==> config.mk <==
export PLATFORM = asap7
export DESIGN_NAME = universal_shift_latch
export DESIGN_NICKNAME = d
export VERILOG_FILES = /design/src/rtl/universal_shift_latch.sv
export SDC_FILE = /design/constraint.sdc
export NUM_CORES = 1
export LEC_CHECK = 0
export ABC_AREA = 1
export ABC_CLOCK_PERIOD_IN_PS = 160
export BUFFER_PORTS_ARGS = -buffer_cell BUFx2_ASAP7_75t_R
export CELL_PAD_IN_SITES_DETAIL_PLACEMENT = 0
export CELL_PAD_IN_SITES_GLOBAL_PLACEMENT = 1
export CORE_UTILIZATION = 43
export CORNER = BC
export DETAILED_ROUTE_END_ITERATION = 12
export HOLD_SLACK_MARGIN = 6.0
export PLACE_DENSITY = 0.82
export SYNTH_ARGS = -nofsm -noshare
export SYNTH_HDL_FRONTEND = slang
export SYNTH_SLANG_ARGS = --single-unit
==> constraint.sdc <==
# times in ps, capacitances in fF
create_clock -name clk -period 160 [get_ports clk]
set_input_delay 16 -clock clk [delete_from_list [all_inputs] [get_ports clk]]
set_output_delay 16 -clock clk [all_outputs]
set_load 2 [all_outputs]
==> src/rtl/universal_shift_latch.sv <==
// universal_shift_latch
// WIDTH-bit register with a per-cycle operation chosen by mode:
//   hold, parallel load, serial shift left/right, rotate left/right, clear.
// Consecutive serial shifts (SHL/SHR, freely interleaved) are counted.
// Every WIDTH-th consecutive serial shift raises frame_done for one cycle,
// which marks that q holds a word assembled entirely from ser_in.
// Optional feature: define USL_PARITY_EN to add q_par, the registered
// even-parity bit of q.
// Reset is asynchronous and active-low (rst_n).

module universal_shift_latch #(
    parameter int WIDTH = 8,
    localparam int CNT_W = $clog2(WIDTH + 1)
) (
    input  logic             clk,
    input  logic             rst_n,
    input  logic [2:0]       mode,
    input  logic [WIDTH-1:0] d,
    input  logic             ser_in,
    output logic [WIDTH-1:0] q,
    output logic             ser_out,
    output logic             frame_done
`ifdef USL_PARITY_EN
    ,
    output logic             q_par
`endif
);

    // Operation encoding; 7 is reserved and treated as HOLD.
    localparam logic [2:0] MODE_HOLD = 3'd0;
    localparam logic [2:0] MODE_LOAD = 3'd1;
    localparam logic [2:0] MODE_SHL  = 3'd2;
    localparam logic [2:0] MODE_SHR  = 3'd3;
    localparam logic [2:0] MODE_ROL  = 3'd4;
    localparam logic [2:0] MODE_ROR  = 3'd5;
    localparam logic [2:0] MODE_CLR  = 3'd6;

    localparam logic [CNT_W-1:0] CNT_FULL = CNT_W'(WIDTH);
    localparam logic [CNT_W-1:0] CNT_ONE  = CNT_W'(1);

    logic [WIDTH-1:0] data_q, data_d;
    logic             ser_out_q, ser_out_d;
    logic [CNT_W-1:0] cnt_q, cnt_d;
    logic             frame_q, frame_d;
    logic [CNT_W-1:0] cnt_inc;
    logic             is_serial;

    assign is_serial = (mode == MODE_SHL) || (mode == MODE_SHR);
    assign cnt_inc   = cnt_q + CNT_ONE;

    // Next data word and serial-out bit for the selected operation.
    always_comb begin
        data_d    = data_q;
        ser_out_d = ser_out_q;
        case (mode)
            MODE_LOAD: data_d = d;
            MODE_SHL: begin
                data_d    = {data_q[WIDTH-2:0], ser_in};
                ser_out_d = data_q[WIDTH-1];
            end
            MODE_SHR: begin
                data_d    = {ser_in, data_q[WIDTH-1:1]};
                ser_out_d = data_q[0];
            end
            MODE_ROL: begin
                data_d    = {data_q[WIDTH-2:0], data_q[WIDTH-1]};
                ser_out_d = data_q[WIDTH-1];
            end
            MODE_ROR: begin
                data_d    = {data_q[0], data_q[WIDTH-1:1]};
                ser_out_d = data_q[0];
            end
            MODE_CLR:  data_d = '0;
            MODE_HOLD: data_d = data_q;
            default:   data_d = data_q;
        endcase
    end

    // Frame counter: serial shifts advance it, anything else restarts the frame.
    // Reaching WIDTH wraps to zero on the same edge so the count never
    // exceeds WIDTH-1 between edges, and fires the one-cycle frame pulse.
    always_comb begin
        cnt_d   = '0;
        frame_d = 1'b0;
        if (is_serial) begin
            if (cnt_inc == CNT_FULL) begin
                cnt_d   = '0;
                frame_d = 1'b1;
            end else begin
                cnt_d   = cnt_inc;
            end
        end
    end

    // State registers with asynchronous clear.
    always_ff @(posedge clk or negedge rst_n) begin
        if (!rst_n) begin
            data_q    <= '0;
            ser_out_q <= 1'b0;
            cnt_q     <= '0;
            frame_q   <= 1'b0;
        end else begin
            data_q    <= data_d;
            ser_out_q <= ser_out_d;
            cnt_q     <= cnt_d;
            frame_q   <= frame_d;
        end
    end

    assign q          = data_q;
    assign ser_out    = ser_out_q;
    assign frame_done = frame_q;

`ifdef USL_PARITY_EN
    logic par_q;

    // Parity tracks the word being written so it lines up with q.
    always_ff @(posedge clk or negedge rst_n) begin
        if (!rst_n) begin
            par_q <= 1'b0;
        end else begin
            par_q <= ^data_d;
        end
    end

    assign q_par = par_q;
`endif

endmodule

# --- Word-level counts from Yosys, hierarchy flattened ---
# Cells that the tools add are included.
totals:
  register_bits: 14
  output_inout_bits: 10
op_classes:
  add_sub_neg: 1
  n_eq_ne: 7
  muxes: 6
  n_reduce_logical: 5
ops:
  columns: ["operator", "count"]
  rows:
  - ["8-bit case mux with 6 select lines", 1]
  - ["3-bit == test, second input constant", 3]
  - ["4-bit two-way mux", 2]
  - ["3-bit by 2-bit == test with 1-bit output, second input constant", 2]
  - ["6-bit nonzero test", 1]
  - ["4-bit by 1-bit adder with 4-bit output, second input constant", 1]
  - ["4-bit == test, second input constant", 1]
  - ["2-bit OR reduction", 2]
  - ["3-bit by 1-bit == test with 1-bit output, second input constant", 1]
  - ["1-bit two-way mux", 2]
  - ["1-bit case mux with 2 select lines", 1]
  - ["2-bit nonzero test", 1]
  - ["1-bit logical OR", 1]

# --- Depth between registers and ports, before layout ---
# Gate-level depths: netlist (run 1).
logic_depth:
  depth_word: 4
  mapped_depth: 7
  depth_no_buf: 7

# --- Worst setup path after synthesis (run 1) ---
# Ideal clock, no wire load.
synth_timing:
  path_kind: "input port to flip-flop"
  start: "input mode[0]"
  end: "register data_q[3], in the netlist q[3]"
  setup_ps: 15.0
  arrival_time_ps: 128.6
  required_time_ps: 145.0
  slack_ps: 16.5
  cell_stages: 7
  cell_sequence: "BUFx3 > AND2x4 > OAI21x1 > BUFx6f > AO21x2 > OAI21x1 > NAND2x2"
synth_between:
  elab_chain_cells: 2
synth_rtl:
  columns: ["element", "line_no", "source"]
  rows:
  - ["start: declaration", "17", "input logic [2:0] mode,"]
  - ["3-bit == test, or another cell as far along", "55", "case (mode)"]
  - ["8-bit case mux with 6 select lines or 6-bit nonzero test (tied branches)", null, null]
  - ["end signal: assignment", "103", "data_q <= data_d;"]
  - ["end: declaration", "41", "logic [WIDTH-1:0] data_q, data_d;"]
# Several ways; a longest one is shown, not always the timed one.
# A chain may end at the register's enable or synchronous reset.

# --- Worst setup path in the final report (run 1) ---
layout_timing:
  start: "register data_q[7], in the netlist q[7]"
  end: "output q[7]"
layout_rtl:
  columns: ["element", "line_no", "source"]
  rows:
  - ["end: declaration", "20", "output logic [WIDTH-1:0] q,"]
# No word-level cell between the ends.

==> metrics.cfg, run 1 <==
[place]
post-dp-hpwl_um = 212.3
preCtsSetupSlack_ps = 6.609
gp_congestion = 0.4666
portBuffers = 23
placedInstanceArea_um2 = 18.23

[timing]
grt_setup_unrepaired = false
skew_ps = 2.122
finalSetupViolCount = 0
setup_ws_ps = 19.13
hold_viol = 0
worst_pin_slew_ps = 71.42
achievable-frequency_mhz = 7099
slew-limit-headroom_pct = 77.68
min_period_ps = 140.9
drv_slew = 0
finalCritPeriodShare_pct = 88.04
setup_tns_ps = 0

[setup_path]
path_max_fanout = 3
start_kind = flip-flop
worstSetupPathType = reg2out
worstPathRequired_ps = 144
reg2reg_from = q[7]$_DFFE_PN0P_
cp.arrival_ps = 125
regToRegSetupSlack_ps = 31
r2r_end = q[0]$_DFFE_PN0P_
r2r_cells = 5
end_kind = output port

[floorplan]
design.die.area_um2 = 62.02
dieHeight_um = 7.875
rows = 21
initial_utilization_pct = 44.88
core_um2 = 33.07
io_pins = 24
dieWidth_um = 7.875

[cells_and_area]
drive_gt1_share_pct = 28.03
fin_util_pct = 56.97
num-nets-final = 172
n_antenna_cell = 0
synthToLayoutAreaGrowth_pct = 26.92
fin_area_um2 = 18.84
fillers = 189

[global_route]
grt_max_degree = 15
grt_use_total_pct = 5.730
first_global_vias = 1067
grt_overflow = 0
grt_pass1_wl_um = 445

[clock_network]
path_clk_slew_ps = 19
clk_latency_ps = 31
cts_buffers = 3
cts_buffer_depth = 2
cts_num_sinks = 14
h-tree-depth = 1
cts_tree = built
post-cts-setup-buffer-count = 0
cts-hold-fix-buffers = 3
cts_root_buffer = BUFx2
ctsResizeCount = 0

[detailed_routing]
antenna_left = 0
first_pass_iters = 2
drt_iter0_markers = 9
drc = 0
drt-total-wl_um = 258
via_per_inst = 5.372
via_count = 1069
wl_per_cell_um = 1.296

[power_and_ir_drop]
p_switching_w = 0.0001469
p_comb_share_pct = 37.6
peakVddDrop_mv = 10.79
internal_power_w = 0.0002274
powerDensity_nw_per_um2 = 19870
p_leak_nw = 8.699
swShare_pct = 39.25
clock_power_share_pct = 25.9
seqPwrFrac_pct = 36.5

[worst_hold_path]
min_path_type = in2reg
whs_path_depth = 4
hold_path_end = q[0]$_DFFE_PN0P_
min_from = d[0]

[synthesis]
synthArstFlopShare_pct = 100.0
yosysWarnings = 1
synth-seq-cells = 14
synth_area_leaders = DFFASRHQNx1 36%, OAI21x1 14%, NAND2x1 12%, NOR2x1 5.9%, INVx1 5.0%
netlist-cell-type-count = 21
yosysMostFrequentCell = NAND2x1
avgSynthCellArea_um2 = 0.1313
yosysSeqAreaShare_pct = 35.76
yosysTopAreaCell = DFFASRHQNx1
yosysTopAreaCellShare_pct = 35.76
syn_area_um2 = 14.84
yosys_most_used_dff = DFFASRHQNx1
yosys-top-cells-count = 20 x NAND2x1, 18 x OAI21x1, 17 x INVx1
synthCells = 113

[status]
outcome = complete, no violations

[run]
maxCapViolCount = 0

## sequential cells by signal, summed over array words and instances, names as in the netlist
register / flops
q: 8
frame_done: 1
ser_out: 1
cnt_q: 4
## cell families (layout without fill, tap and decap cells)
| group | Yosys count | in the layout | share of synthesized area (%) |
|---|---|---|---|
| AND/OR/NAND/NOR | 49 | 49 | 33.69 |
| AO/OA/AOI/OAI | 28 | 28 | 20.92 |
| buffers and inverters | 21 | 52 | 9.332 |
| flip-flops | 14 | 14 | 35.76 |
| other | 1 | 14 | 0.2947 |
## worst max-delay path by stage
stage	from	to	slack, ps
floorplan	mode[0]	q[3]$_DFFE_PN0P_	16
global placement	mode[0]	q[3]$_DFFE_PN0P_	11
detailed placement	mode[0]	q[3]$_DFFE_PN0P_	7
CTS	q[7]$_DFFE_PN0P_	q[7]	17
global route	q[7]$_DFFE_PN0P_	q[7]	14
finish	q[7]$_DFFE_PN0P_	q[7]	19
## cell usage in the layout (no fill, tap or decap)
master       instances
AND3x1               6
NOR3x1               1
BUFx3                3
AO21x1               6
AO21x2               1
AND2x4               1
INVx8                1
AOI21x1              2
BUFx2               29
OAI22x1              1
DFFASRHQNx1         14
NAND3x1              4
NOR2x1              10
NOR2x2               3
BUFx8                1
BUFx6f               1
TIEHIx1             14
NAND2x2              2
NAND2x1             20
INVx1               17
OAI21x1             18
AND2x2               2
## through the flow
| stage | total power (W) | instances | hold WS, ps |
|---|---|---|---|
| after floorplan | 0.0002429 | 126 | -0.9035 |
| after global placement | 0.0002788 | 192 | 20.83 |
| after detailed placement | 0.0002798 | 192 | 20.78 |
| after CTS | 0.0003774 | 199 | 6.108 |
| after global routing | 0.0003888 | 199 | 6.371 |
| final | 0.0003743 | 199 | 6.358 |
## power by group through the flow
stage,clock [W],combinational (W),sequential (W)
floorplan,0,0.000106,0.000137
global placement,0,0.000139,0.000139
detailed placement,0,0.000140,0.000140
CTS,0.0000986,0.000142,0.000137
global route,0.000103,0.000148,0.000138
finish,0.0000971,0.000141,0.000137
## metal layers
layer  share of wire, %  wire length [um]  vias to the layer above  global-route usage [%]
M1                    -                 -                      430                       -
M2                   38                99                      583                   12.73
M3                   47               120                       44                   10.74
M4                  8.9                23                       12                   1.944
M5                  5.4                14                        0                   2.954
M6                    0                 0                        0                       0
M7                    0                 0                        -                       0
## critical path: stages (launching register included)
cell         delay, ps
DFFASRHQNx1         53
INVx1               21
BUFx2               20
## cell type report
cell class	count	area, um^2	area share [%]
tie cells	14	0.6124	3.251
flip-flops and latches	14	5.307	28.17
well taps	42	1.225	6.502
inverters	18	0.8894	4.721
repair buffers	30	2.304	12.23
multi-input cells	77	8.106	43.03
clock buffers	4	0.3937	2.090
Power figures use the tool's default switching activity.
==> run 2: changes to the inputs <==
--- a/config.mk
+++ b/config.mk
@@ -13,6 +13,7 @@
 export CORE_UTILIZATION = 43
 export CORNER = BC
 export DETAILED_ROUTE_END_ITERATION = 12
+export GPL_TIMING_DRIVEN = 0
 export HOLD_SLACK_MARGIN = 6.0
 export PLACE_DENSITY = 0.82
 export SYNTH_ARGS = -nofsm -noshare
==> metrics.cfg, run 2 (synthesis gave the netlist of run 1 again) <==
[status]
outcome = complete, no violations

[timing]
setup_tns_ps = 0
grt_setup_unrepaired = false
skew_ps = 2.600
worst_pin_slew_ps = 71.27
finalSetupViolCount = 0
min_period_ps = 140.7
fin_hold_ws_ps = 7.757
drv_slew = 0
finalCritPeriodShare_pct = 87.95
achievable-frequency_mhz = 7106
slew-limit-headroom_pct = 77.73
hold_viol = 0

[cells_and_area]
synthToLayoutAreaGrowth_pct = 29.96
num-nets-final = 176
fillers = 199
drive_gt1_share_pct = 29.81
multiInputGateArea_um2 = 8.106
stdcell_count = 203
n_antenna_cell = 0
final_common_cell = BUFx2
largest_reg_flops = 8
ff_latch_area_um2 = 5.307
fin_area_um2 = 19.29
final_cell_mix = 34 x BUFx2, 20 x NAND2x1, 18 x OAI21x1

[place]
post-dp-hpwl_um = 206.2
gp_congestion = 0.4575
portBuffers = 21
placedInstanceArea_um2 = 18.17
place_inst = 189

[global_route]
first_global_vias = 1001
grt_max_degree = 15
grt_pass1_wl_um = 449
grt_use_total_pct = 5.877
grt_overflow = 0

[clock_network]
clk_latency_ps = 31
cts_tree = built
cts_buffer_depth = 2
h-tree-depth = 1
cts_root_buffer = BUFx2
path_clk_slew_ps = 18
cts_buffers = 3
cts_num_sinks = 14
ctsResizeCount = 0

[setup_path]
startpoint = q[7]$_DFFE_PN0P_
path_max_fanout = 3
reg2reg_from = q[7]$_DFFE_PN0P_
worstSetupPathType = reg2out
start_kind = flip-flop
end_kind = output port
worstPathRequired_ps = 144
cp.arrival_ps = 125

[power_and_ir_drop]
finalPower_w = 0.0003780
p_leak_nw = 9.044
powerDensity_nw_per_um2 = 19590
peakVddDrop_mv = 9.338

[detailed_routing]
via_count = 1069
drc = 0
first_pass_iters = 2
antenna_left = 0
wl_per_cell_um = 1.305
via_per_inst = 5.266
drt_iter0_markers = 30
drt-total-wl_um = 265

[floorplan]
design.die.area_um2 = 62.02
core_um2 = 33.07
dieWidth_um = 7.875
rows = 21
dieHeight_um = 7.875
io_pins = 24
initial_utilization_pct = 44.88

[worst_hold_path]
min_from = d[0]
min_path_type = in2reg

[run]
maxCapViolCount = 0

[run 2: changes by cell type in the layout (fill, tap and decap cells not counted)]
cell / previous run / this run
BUFx12f: 0 / 1
BUFx2: 29 / 34
BUFx3: 3 / 1
[run 2: stage by stage]
stage / util, % / worst slack, ps
finish: 58.33 / 19.28
CTS: 58.11 / 17.29
global route: 58.33 / 14.37
detailed placement: 54.94 / 0.2467
floorplan: - / 16.46
global placement: 54.94 / 1.187
[run 2: final cells by class]
| class | instances | area share [%] |
|---|---|---|
| Multi-Input combinational cell | 77 | 42.03 |
| Sequential cell | 14 | 27.51 |
| Timing Repair Buffer | 31 | 11.72 |
| Tap cell | 42 | 6.349 |
| Inverter | 18 | 4.611 |
| Tie cell | 14 | 3.175 |
| Buffer | 3 | 2.570 |
| Clock buffer | 4 | 2.041 |
[run 2: worst max-delay path, cell delays in order (launching register included)]
cell	delay (ps)
DFFASRHQNx1	53
INVx1	21
BUFx2	20
[run 2: report_power, final]
part | leakage [nW] | switching [W] | internal [W]
sequential | 1.56 | 0.0000182 | 0.000119
combinational | 7.20 | 0.0000855 | 0.0000588
clock | 0.283 | 0.0000437 | 0.0000533
[run 2: path summary, 6_finish.rpt]
check,endpoint,slack (ps),cells past startpoint
max,q[7],19,2
max reg2reg,q[0]$_DFFE_PN0P_,30,5
min in group asynchronous,q[2]$_DFFE_PN0P_,10,3
max in group asynchronous,cnt_q[0]$_DFF_PN0_,139,3
min reg2reg,frame_done$_DFF_PN0_,45,1
min,q[0]$_DFFE_PN0P_,8,4
[run 2: what timing repair did]
action	in CTS	in global routing
setup buffers	0	0
endpoints found under the hold margin	21	1
hold buffers	9	1
[run 2: metal layers]
layer | routed length [um] | vias to the layer above | GRT usage (%)
M5 | 14 | 0 | 3.026
M2 | 106 | 573 | 13.81
M1 | - | 438 | -
M4 | 22 | 12 | 1.875
M7 | 0 | - | 0
M3 | 122 | 46 | 10.48
M6 | 0 | 0 | 0
